===== config.mk =====
export PLATFORM = asap7
export DESIGN_NAME = fpadd_arbiter
export DESIGN_NICKNAME = d
export VERILOG_FILES = /design/src/rtl/fpadd_arbiter.sv
export SDC_FILE = /design/constraint.sdc
export NUM_CORES = 1
export LEC_CHECK = 0
export BUFFER_PORTS_ARGS = -buffer_cell BUFx2_ASAP7_75t_R
export CORE_MARGIN = 1
export CORE_UTILIZATION = 30
export CORNER = WC
export DETAILED_ROUTE_END_ITERATION = 10
export HOLD_SLACK_MARGIN = 8.0
export PLACE_DENSITY = 0.88
export SYNTH_ARGS = -nofsm -noshare
export SYNTH_HDL_FRONTEND = slang
export SYNTH_SLANG_ARGS = --single-unit

===== constraint.sdc =====
# times in ps, capacitances in fF
create_clock -name clock -period 395 [get_ports clock]
set_clock_uncertainty 15 [all_clocks]
set_input_delay 79 -clock clock [delete_from_list [all_inputs] [get_ports clock]]
set_output_delay 79 -clock clock [all_outputs]
set_load 2 [all_outputs]

===== src/rtl/fpadd_arbiter.sv =====
// Round-robin front end sharing one pipelined FP adder between two requesters.
// Optional FPADD_ARB_STATS_EN adds saturating grant/stall counters.
module fpadd_arbiter #(
  parameter int LATENCY = 3,
  parameter int WIDTH   = 32
) (
  input  logic             clock,
  input  logic             resetN,
  input  logic             req0_valid,
  input  logic [WIDTH-1:0] req0_a,
  input  logic [WIDTH-1:0] req0_b,
  output logic             req0_ready,
  input  logic             req1_valid,
  input  logic [WIDTH-1:0] req1_a,
  input  logic [WIDTH-1:0] req1_b,
  output logic             req1_ready,
  output logic             add_valid,
  output logic [WIDTH-1:0] add_a,
  output logic [WIDTH-1:0] add_b,
  input  logic             add_stall,
  input  logic [WIDTH-1:0] add_result,
  output logic             rsp0_valid,
  output logic [WIDTH-1:0] rsp0_result,
  output logic             rsp1_valid,
  output logic [WIDTH-1:0] rsp1_result,
  output logic             busy
`ifdef FPADD_ARB_STATS_EN
  ,
  output logic [15:0]      grant_count0,
  output logic [15:0]      grant_count1,
  output logic [15:0]      stall_count
`endif
);

  logic               last_grant;  // 1: requester 1 won the most recent transfer
  logic               grant0;
  logic               grant1;
  logic [LATENCY-1:0] tag_valid;
  logic [LATENCY-1:0] tag_owner;
  logic               last_valid;

  always_comb begin
    // NOTE: every signal written here gets a default first, so no path infers a latch.
    grant0 = 1'b0;
    grant1 = 1'b0;
    if (resetN && !add_stall) begin
      if (req0_valid && req1_valid) begin
        grant0 = last_grant;
        grant1 = !last_grant;
      end else begin
        grant0 = req0_valid;
        grant1 = req1_valid;
      end
    end
  end

  assign req0_ready = grant0;
  assign req1_ready = grant1;
  assign add_valid  = grant0 | grant1;
  assign add_a      = grant0 ? req0_a : (grant1 ? req1_a : '0);
  assign add_b      = grant0 ? req0_b : (grant1 ? req1_b : '0);

  always_ff @(posedge clock) begin
    // NOTE: sequential state uses non-blocking assignments; reset is sampled on the clock edge.
    if (!resetN) begin
      last_grant <= 1'b1;
      tag_valid  <= '0;
      tag_owner  <= '0;
    end else begin
      if (grant0) begin
        last_grant <= 1'b0;
      end else if (grant1) begin
        last_grant <= 1'b1;
      end
      // The tag pipe mirrors the adder: it advances only when the adder does.
      if (!add_stall) begin
        tag_valid[0] <= add_valid;
        tag_owner[0] <= grant1;
        for (int i = 1; i < LATENCY; i++) begin
          tag_valid[i] <= tag_valid[i-1];
          tag_owner[i] <= tag_owner[i-1];
        end
      end
    end
  end

  assign last_valid  = tag_valid[LATENCY-1] && !add_stall;
  assign rsp0_valid  = last_valid && !tag_owner[LATENCY-1];
  assign rsp1_valid  = last_valid && tag_owner[LATENCY-1];
  assign rsp0_result = rsp0_valid ? add_result : '0;
  assign rsp1_result = rsp1_valid ? add_result : '0;
  assign busy        = |tag_valid;

`ifdef FPADD_ARB_STATS_EN
  always_ff @(posedge clock) begin
    if (!resetN) begin
      grant_count0 <= '0;
      grant_count1 <= '0;
      stall_count  <= '0;
    end else begin
      if (grant0 && grant_count0 != 16'hFFFF) grant_count0 <= grant_count0 + 16'd1;
      if (grant1 && grant_count1 != 16'hFFFF) grant_count1 <= grant_count1 + 16'd1;
      if (add_stall && stall_count != 16'hFFFF) stall_count <= stall_count + 16'd1;
    end
  end
`endif

endmodule


* Yosys cells after proc, flatten, opt, wreduce, memory -nomap -nowiden
Index checks and enable logic that the tools add are counted.
Storage, ports and cells: logic and storage cells 26, register bits after elaboration 7, output and inout port bits 134
Cells by class: reduce and logical (&&, ||, !) cells 10, bitwise operators 1, mux-type cells 12
Operators with widths (number):
- $mux W32 | 6
- $mux W1 | 6
- $logic_and A1 B1 Y1 | 5
- $logic_not A1 Y1 | 3
- $reduce_or A3 Y1 | 1
- $reduce_bool A2 Y1 | 1
- $or A1 B1 Y1 | 1

* Depth between registers and ports, before layout
Gate-level depths: netlist of run 1.
word-level depth 5, gate-level depth with buffers 7, gate-level depth less buffers 3

* Worst setup path before layout of run 1
Ideal clock, no wire load.
path type input to output, start in add_stall, end out add_a[14], data arrival time 316.9 ps, setup slack -15.9 ps, stages 7, data required time 301.0 ps, cells stage by stage BUFx12f > INVx8 > OA211x2 > BUFx12f > BUFx12f > AO32x1 > BUFx3
Between the ends: cells in the longest elaborated chain, start to end 5
RTL lines:
- from (decl) | line 20 | input logic add_stall,
- $logic_not A1 Y1 (*) | line 46 | if (resetN && !add_stall) begin
- $logic_and A1 B1 Y1 (*) | line 46
- $mux W1 | line 46
- $mux W32 | line 60 | assign add_a = grant0 ? req0_a : (grant1 ? req1_a : '0);
- $mux W32 (*) | line 60
- to (decl) | line 18 | output logic [WIDTH-1:0] add_a,
Every way passes the cells marked *; elsewhere a longest branch is shown, timed or not.

* Worst setup path in the final report of run 1
start reg last_grant, end out add_b[30]
Between the ends: cells in the longest elaborated chain, start to end 5
RTL lines:
- from (decl) | line 35 | logic last_grant;
- from (signal assigned) | line 66 | last_grant <= 1'b1;
- from (signal assigned) | line 71 | last_grant <= 1'b0;
- from (signal assigned) | line 73 | last_grant <= 1'b1;
- $logic_not A1 Y1 | line 49 | grant1 = !last_grant;
- $mux W1 | line 47 | if (req0_valid && req1_valid) begin
- $mux W1 | line 46
- $mux W32 | line 61 | assign add_b = grant0 ? req0_b : (grant1 ? req1_b : '0);
- $mux W32 (*) | line 61
- to (decl) | line 19 | output logic [WIDTH-1:0] add_b,
Marked as above.

==> impl.org, run 1 <==
** Run status
- The flow ran to the end, but the final reports show violations.
- Failing checks :: negative setup slack

** Logic synthesis
- Summing the areas of all and, or, nand and nor instances in the mapped netlist gives 24.9% of the synthesized area.
- Count of yosys warnings during synthesis :: 1
- Netlist area before placement :: 26.8 µm²
- Post-synthesis register bit count :: 7
- Share of the synthesized area in compound gates (AO/OA/AOI/OAI) :: 32.0%
- After synthesis, the mean cell area works out to 0.101 µm².
- Summing the areas of all fa, ha and maj instances in the mapped netlist gives 0% of the synthesized area.
- Main combinational cell family by area after synthesis :: buffers and inverters
- The synthesized netlist devotes 0% of its cell area to XOR and XNOR gates.
- Number of instances in the synthesized netlist :: 264
- Count of cell types in the netlist :: 16
- Synthesis produced a netlist with a net count of 429.
- Proportion of synthesized chip area in sequential cells :: 7.62%

** Worst setup path
- CP Data Arrival Time :: 370 ps
- Timing startpoint of the critical path :: last_grant$_SDFFE_PN1P_
- Critical Path Max Stage Delay :: 91 ps
- Critical path endpoint :: add_b[30]
- STA classifies the critical path startpoint as a register.
- Critical Path Fanout Max :: 8
- CP Class :: reg2out
- CP Capture Type :: primary output
- Endpoint of the worst-slack reg-to-reg timing path :: tag_owner[0]$_SDFFE_PN0N_
- Most prevalent standard cell on the critical path :: BUFx12f_ASAP7_75t_R
- Slowest CP cell :: DFFHQNx1_ASAP7_75t_R
- At the worst endpoint, the required time is 301 ps.
- For the worst flop-to-flop path, the logic depth is 3.
- Worst-case register-to-register setup slack :: 130 ps
- The startpoint identified for the worst register-to-register timing path is last_grant$_SDFFE_PN1P_.
- The signal on the critical path passes through NAND2x1, AND4x2, BUFx12f, BUFx12f, AO32x1, BUFx3.

** Timing
- The final critical path takes up 118% of the cycle.
- Slew headroom :: 53.5%
- Worst path setup slack after routing :: -69.2 ps
- After layout, the minimum clock period comes to 464 ps.
- Number of failing setup endpoints in the final timing report :: 132
- For the pin with the worst max-slew slack, the measured transition is 149 ps.
- Count of endpoints failing hold in the final timing report :: 0
- Number of max-slew violations in the final report :: 0
- RSZ-0062 raised after global routing :: yes
- Across all hold checks on the routed design, the worst slack comes to 83.6 ps.
- Timing would allow up to 2150 MHz.

** Floorplanning
- Die width :: 11.4 µm
- Pin placement for this block handled 299 I/O pins.
- In this run the standard cell core region covers 86.3 µm².
- Site Rows :: 34
- Once the floorplan was initialized, standard cells occupied 31.1% of the core.
- The die covers 131 µm².
- Overall die height :: 11.4 µm

** Global routing
- Pin count of the biggest net entering global routing :: 69
- M3 track demand over resource :: 23.2%
- Global-route track usage on M4 :: 6.01%
- Number of global-route vias before repair :: 3,724
- The first global-routing pass estimated 1990 µm of wire.
- Global routing consumed, on the M2 layer, 21.6% of the routing resources.
- Layer with the highest usage :: M3
- Global Route Usage Sum :: 11.6%
- Sum of overflow across all layers after global routing :: 0

** Clock network
- In this run the deepest clock path goes through 2 buffers.
- Inserted Clock Buffers :: 3
- CTS tree :: done
- Level count of the clock H-tree :: 1
- CTS root buf :: BUFx2_ASAP7_75t_R
- CTS saw 7 sinks.
- Clock latency reported for the late side of the worst-skew pair :: 54 ps
- Clock-pin slew was measured on the worst setup and hold paths at 23 ps.

** Detailed routing
- Average wire length per cell after detail routing :: 2.67 µm
- Routed vias/inst :: 6.90
- The routed layout has 3,926 vias.
- Count of unresolved DRC violations after routing :: 0
- In this run the remaining antenna-violating nets after routing total 0.
- The detailed router finished its first iteration with 73 violations.
- For this block, the routed nets add up to 1520 µm of wire.
- The first detailed-routing pass ran for 4 iterations.

** Cells and area
- Layout cell share with drive strength beyond 1 :: 82.2%
- The multi-input combinational cells in the finished layout cover a total of 19.2 µm².
- Leading cell type in the layout, fill and taps excluded :: BUFx2_ASAP7_75t_R
- Filler Cell Count :: 387
- Synthesis-to-layout area growth :: 114%
- Net count, final :: 667
- Leaving out fill and tap cells, the most frequent cells in the layout are 179 x BUFx2_ASAP7_75t_R, 75 x BUFx6f_ASAP7_75t_R, 66 x BUFx3_ASAP7_75t_R.
- Antenna cells :: 0
- Design Area, Final :: 57.3 µm²
- Storage element area :: 2.04 µm²

** Place
- Routability-driven placement finished with a final weighted congestion of 0.578.
- Number of port buffers :: 298
- In this run the cell area measured after placement is 42.8 µm².
- Pre-CTS setup slack :: -37.7 ps
- Detailed Place HPWL :: 972 µm

** Power
- Leakage :: 1400 nW
- IR analysis of the VDD net gives a maximum drop of 0.000783 V.
- Power spread over the standard cell area amounts to 1980 mW/mm².

** Min path
- Class of the tightest hold or removal check :: in2reg

** Flow run
- Max_cap viols :: 0
-- routing by layer --
metal  part of all wire (%)  up-vias  wire [µm]
M5                      9.2        0        140
M6                        0        0          0
M3                       47      512        716
M7                        0        -          0
M2                       28     1886        428
M4                       16      154        236
M1                        -     1374          -
-- sequential cells by signal, summed over array words and instances (netlist names) --
register    flops
tag_owner       3
tag_valid       3
last_grant      1
-- kinds of logic (layout without fill, tap and decap cells) --
kind of cell | count (synthesis) | count (layout)
AND/OR/NAND/NOR | 76 | 76
flip-flops | 7 | 7
AO/OA/AOI/OAI | 74 | 74
buffers and inverters | 107 | 344
-- power breakdown --
group,internal [W],switching [W],leakage (nW)
sequential,0.0000177,0.000000698,19.7
combinational,0.0000478,0.0000320,1380
clock,0.00000792,0.00000594,3.77
total,0.0000734,0.0000386,1400
-- critical path, delay by kind of cell (launching register included) --
| kind | cells | cell delay [ps] |
|---|---|---|
| buffers and inverters | 3 | 98 |
| flip-flops | 1 | 91 |
| AND/OR/NAND/NOR | 2 | 82 |
| AO/OA/AOI/OAI | 1 | 41 |
-- Yosys cell counts (all sizes together) --
| cell type | number | area share [%] |
|---|---|---|
| BUF | 98 | 34 |
| AND2 | 66 | 22 |
| AO32 | 65 | 28 |
| INV | 9 | 1.9 |
| DFFHQN | 7 | 7.6 |
| OA211 | 6 | 2.6 |
| NAND2 | 5 | 1.6 |
| AND3 | 3 | 0.98 |
| AO21 | 2 | 0.65 |
| AND4 | 1 | 0.44 |
| OA21 | 1 | 0.38 |
| OR3 | 1 | 0.33 |
-- area by class of cell --
cell class / count / area share, %
timing repair buffer: 331 / 58.1
multi-input combinational: 150 / 33.5
sequential: 7 / 3.56
tap: 68 / 3.46
inverter: 9 / 0.865
clock buffer: 4 / 0.509
-- repair_timing --
item                                   4_1_cts  5_1_grt
setup buffers                                6        5
pin swaps                                    3       58
setup endpoints to repair                  133      133
hold buffers                                 0        0
endpoints found under the hold margin        0        0
gates cloned                                 8        5
gates resized for setup                    212      119
-- worst min-delay path by stage --
stage / slack, ps / cells after the start / from / to
CTS: 83 / 3 / resetN / tag_valid[0]$_SDFFE_PN0N_
detailed placement: 87 / 2 / tag_owner[0]$_SDFFE_PN0N_ / tag_owner[0]$_SDFFE_PN0N_
finish: 84 / 3 / resetN / tag_valid[0]$_SDFFE_PN0N_
floorplan: 69 / 1 / resetN / tag_valid[0]$_SDFFE_PN0N_
global route: 82 / 3 / resetN / tag_valid[0]$_SDFFE_PN0N_
global placement: 85 / 2 / tag_owner[0]$_SDFFE_PN0N_ / tag_owner[0]$_SDFFE_PN0N_
-- through the flow --
step	instances	utilization [%]	TNS, ps	total power [W]
4_1_cts	563	59.4	-6414	0.000103
6_report	569	66.5	-6718	0.000113
3_5_place_dp	545	49.6	-3215	0.0000793
3_3_place_gp	545	49.6	-2730	0.0000784
5_1_grt	569	66.5	-8214	0.000117
2_1_floorplan	264	-	-439	0.0000570
(Power assumes the default switching activity.)
==> run 2, diff against run 1 <==
--- a/config.mk
+++ b/config.mk
@@ -6,12 +6,14 @@
 export NUM_CORES = 1
 export LEC_CHECK = 0
 export BUFFER_PORTS_ARGS = -buffer_cell BUFx2_ASAP7_75t_R
+export CELL_PAD_IN_SITES_DETAIL_PLACEMENT = 0
+export CELL_PAD_IN_SITES_GLOBAL_PLACEMENT = 1
 export CORE_MARGIN = 1
-export CORE_UTILIZATION = 30
+export CORE_UTILIZATION = 18
 export CORNER = WC
 export DETAILED_ROUTE_END_ITERATION = 10
 export HOLD_SLACK_MARGIN = 8.0
-export PLACE_DENSITY = 0.88
+export PLACE_DENSITY = 0.87
 export SYNTH_ARGS = -nofsm -noshare
 export SYNTH_HDL_FRONTEND = slang
 export SYNTH_SLANG_ARGS = --single-unit
==> run 2 against run 1 <==
Cell area is 0.33% lower. The flow still finishes with violations (negative setup slack). Highest routed layer unchanged. Sequential power hardly changed. Clock power is 34% higher. Sequential share of layout area hardly changed. Hold slack worse by 12 ps. Global-route usage is 4.3 points lower.
==> impl.org, run 2 (synthesized netlist as in run 1, its figures left out) <==
** Run status
- The run finished, with violations left.
- The final reports fail on negative setup slack.

** Detailed routing
- Average wire length per cell after detail routing :: 2.39 µm
- For this block, the via count after detailed routing is 3,718.
- Detailed-router iteration count before antenna repair :: 4
- Total length of routed wires :: 1400 µm
- Routed vias/inst :: 6.36
- In this run the remaining antenna-violating nets after routing total 0.
- For this block, the initial DRC count from the detailed router was 97.
- After detailed routing, the number of remaining DRC violations is 0.

** Floorplanning
- Overall die height :: 14.2 µm
- IO Count :: 299
- Floorplan Core Area :: 144 µm²
- Die width :: 14.2 µm
- Starting utilization of the core area :: 18.6%
- The floorplan has 44 rows.
- Die Outline Area :: 202 µm²

** Timing
- For the final routed database, the setup TNS stands at -8523 ps.
- Number of max-slew violations in the final report :: 0
- Final critical path time including I/O delays and setup :: 487 ps
- RSZ-0062 raised after global routing :: yes
- Crit share post-route :: 123%
- Based on the critical path, the design can be clocked at up to 2050 MHz.
- At the pin with the least slew margin, the transition time is 163 ps.
- After layout, the worst setup slack is -92.3 ps.
- Headroom to the max-slew limit came out at 49.0%.
- Setup violations remaining at the end of the flow were counted as 132.
- Count of endpoints failing hold in the final timing report :: 0

** Worst setup path
- Along the worst path, the maximum fanout reaches 33.
- Worst-case register-to-register setup slack :: 89 ps
- CP Data Arrival Time :: 393 ps
- CP Capture Type :: primary output
- Startpoint type of the worst setup path :: register
- Data on the critical path is required at its endpoint by 301 ps.
- The worst register-to-register path begins at last_grant$_SDFFE_PN1P_.
- The signal on the critical path passes through BUFx3, OA211x2, BUFx16f, AO32x1, BUFx3.
- Together, buffers and inverters on the worst path number 3.
- The slowest stage of the critical path is the DFFHQNx1_ASAP7_75t_R cell.
- Crit-path leading delay family :: compound AO/OA/AOI/OAI gates
- Critical Path Max Stage Delay :: 86 ps
- The critical path is of the reg2out type.
- Path depth of the worst reg2reg path :: 4
- Endpoint of the worst-slack reg-to-reg timing path :: tag_owner[0]$_SDFFE_PN0N_
- Most prevalent standard cell on the critical path :: BUFx3_ASAP7_75t_R

** Place
- Pre-CTS setup slack :: -49.1 ps
- In this run the tool buffered the top-level ports with 298 buffer cells.
- Summed over all nets, the half-perimeter wirelength after detailed placement is 968 µm.
- The congestion estimate from routability-driven global placement came to 0.583.

** Min path
- The worst hold path belongs to the class in2reg.
- The worst hold path begins at resetN.
- The path with the worst hold slack has its endpoint at tag_valid[0]$_SDFFE_PN0N_.
- Counting instances, the worst hold path has a depth of 3.

** Global routing
- Entering global routing, the biggest net connects 69 pins.
- Wire length of the first global-routing pass :: 1910 µm
- Across every metal layer, demand over resource in global routing totals 7.37%.
- Sum of overflow across all layers after global routing :: 0
- The via count of the first global-routing pass is 3,740.

** Cells and area
- From synthesis to final layout, the design area changed by 113%.
- Leading cell types in the layout, fill and taps excluded :: 175 x BUFx2_ASAP7_75t_R, 71 x BUFx6f_ASAP7_75t_R, 69 x BUFx3_ASAP7_75t_R
- The post-route netlist has 82.1% of its cells at a drive strength greater than 1.
- Leading cell type in the layout, fill and taps excluded :: BUFx2_ASAP7_75t_R
- Antenna cells :: 0
- Top Registers :: tag_owner: 3 flops, tag_valid: 3 flops, last_grant: 1 flops
- At the end of the flow the core is filled with cells to 39.6%.
- Counting the fill cells in the layout gives 623.
- Area of the multi-input gates :: 19.2 µm²
- After the last flow step, the layout net total stands at 663.
- Storage element area :: 2.04 µm²

** Clock network
- Level count of the clock H-tree :: 1
- Number of sinks handled by clock tree synthesis :: 7
- Clock latency reported for the late side of the worst-skew pair :: 65 ps
- The cell sitting at the root of the clock tree is a BUFx4_ASAP7_75t_R.
- Clock tree synthesis inserted a total of 3 buffers.
- CTS tree :: done
- Clock slew seen by the registers of the worst setup and hold paths :: 19 ps
- In this run the deepest clock path goes through 2 buffers.

** Flow run
- Max_cap viols :: 0

** Power
- Leakage :: 1370 nW
- Worst VDD drop :: 0.000679 V
- Power density over cell area :: 2020 mW/mm²
==> run 2: cell types whose count changed in the layout (fill, tap and decap cells not counted), sizes merged <==
cell,previous run,this run
BUF,335,331
==> run 2: how the worst max path moves through the flow <==
stage                            startpoint         to  slack, ps  depth (start not counted)
global route        last_grant$_SDFFE_PN1P_  add_b[28]       -102                          5
detailed placement               req1_valid  add_b[24]        -49                          6
finish              last_grant$_SDFFE_PN1P_  add_b[26]        -92                          5
global placement                 req1_valid   add_b[4]        -46                          6
CTS                 last_grant$_SDFFE_PN1P_  add_b[12]        -88                          5
floorplan                         add_stall  add_a[14]        -10                          7
==> run 2: where the power goes <==
part / total, W / internal [W] / leakage (nW) / switching, W
Combinational: 0.0000784 / 0.0000464 / 1350 / 0.0000308
Clock: 0.0000186 / 0.0000125 / 5.89 / 0.00000606
Sequential: 0.0000184 / 0.0000177 / 19.7 / 0.000000639
==> run 2: per-layer routing <==
metal / wire length, µm / global-route usage [%] / vias up
M2: 426 / 13.8 / 1773
M6: 0 / 0 / 0
M5: 146 / 3.70 / 0
M4: 228 / 4.31 / 156
M3: 599 / 14.3 / 423
M7: 0 / 0 / -
M1: - / - / 1366
==> run 2: area by class of cell <==
class / count / share of cell area, %
Clock buffer: 4 / 0.663
Timing Repair Buffer: 327 / 56.8
Inverter: 9 / 0.868
Tap cell: 88 / 4.49
Sequential cell: 7 / 3.57
Multi-Input combinational cell: 150 / 33.6
==> run 2: worst min-delay path: stages <==
cell and delay (ps):
BUFx2_ASAP7_75t_R 26, BUFx2_ASAP7_75t_R 38, OA21x2_ASAP7_75t_R 29
==> run 2: metrics by stage <==
step | total power [W] | cells | cell area (µm²) | hold slack, ps
2_1_floorplan | 0.0000570 | 264 | 26.9 | 69.0
3_3_place_gp | 0.0000782 | 562 | 43.2 | 84.1
3_5_place_dp | 0.0000790 | 562 | 43.2 | 85.2
4_1_cts | 0.000112 | 585 | 53.1 | 71.8
5_1_grt | 0.000119 | 585 | 57.1 | 75.0
6_report | 0.000115 | 585 | 57.1 | 71.5
==> run 2: repair_timing <==
item | CTS | global route
endpoints found under the setup margin | 132 | 132
resized for setup | 227 | 93
hold buffers | 0 | 0
pin swaps | 23 | 18
cloned | 10 | 0
setup buffers | 9 | 3
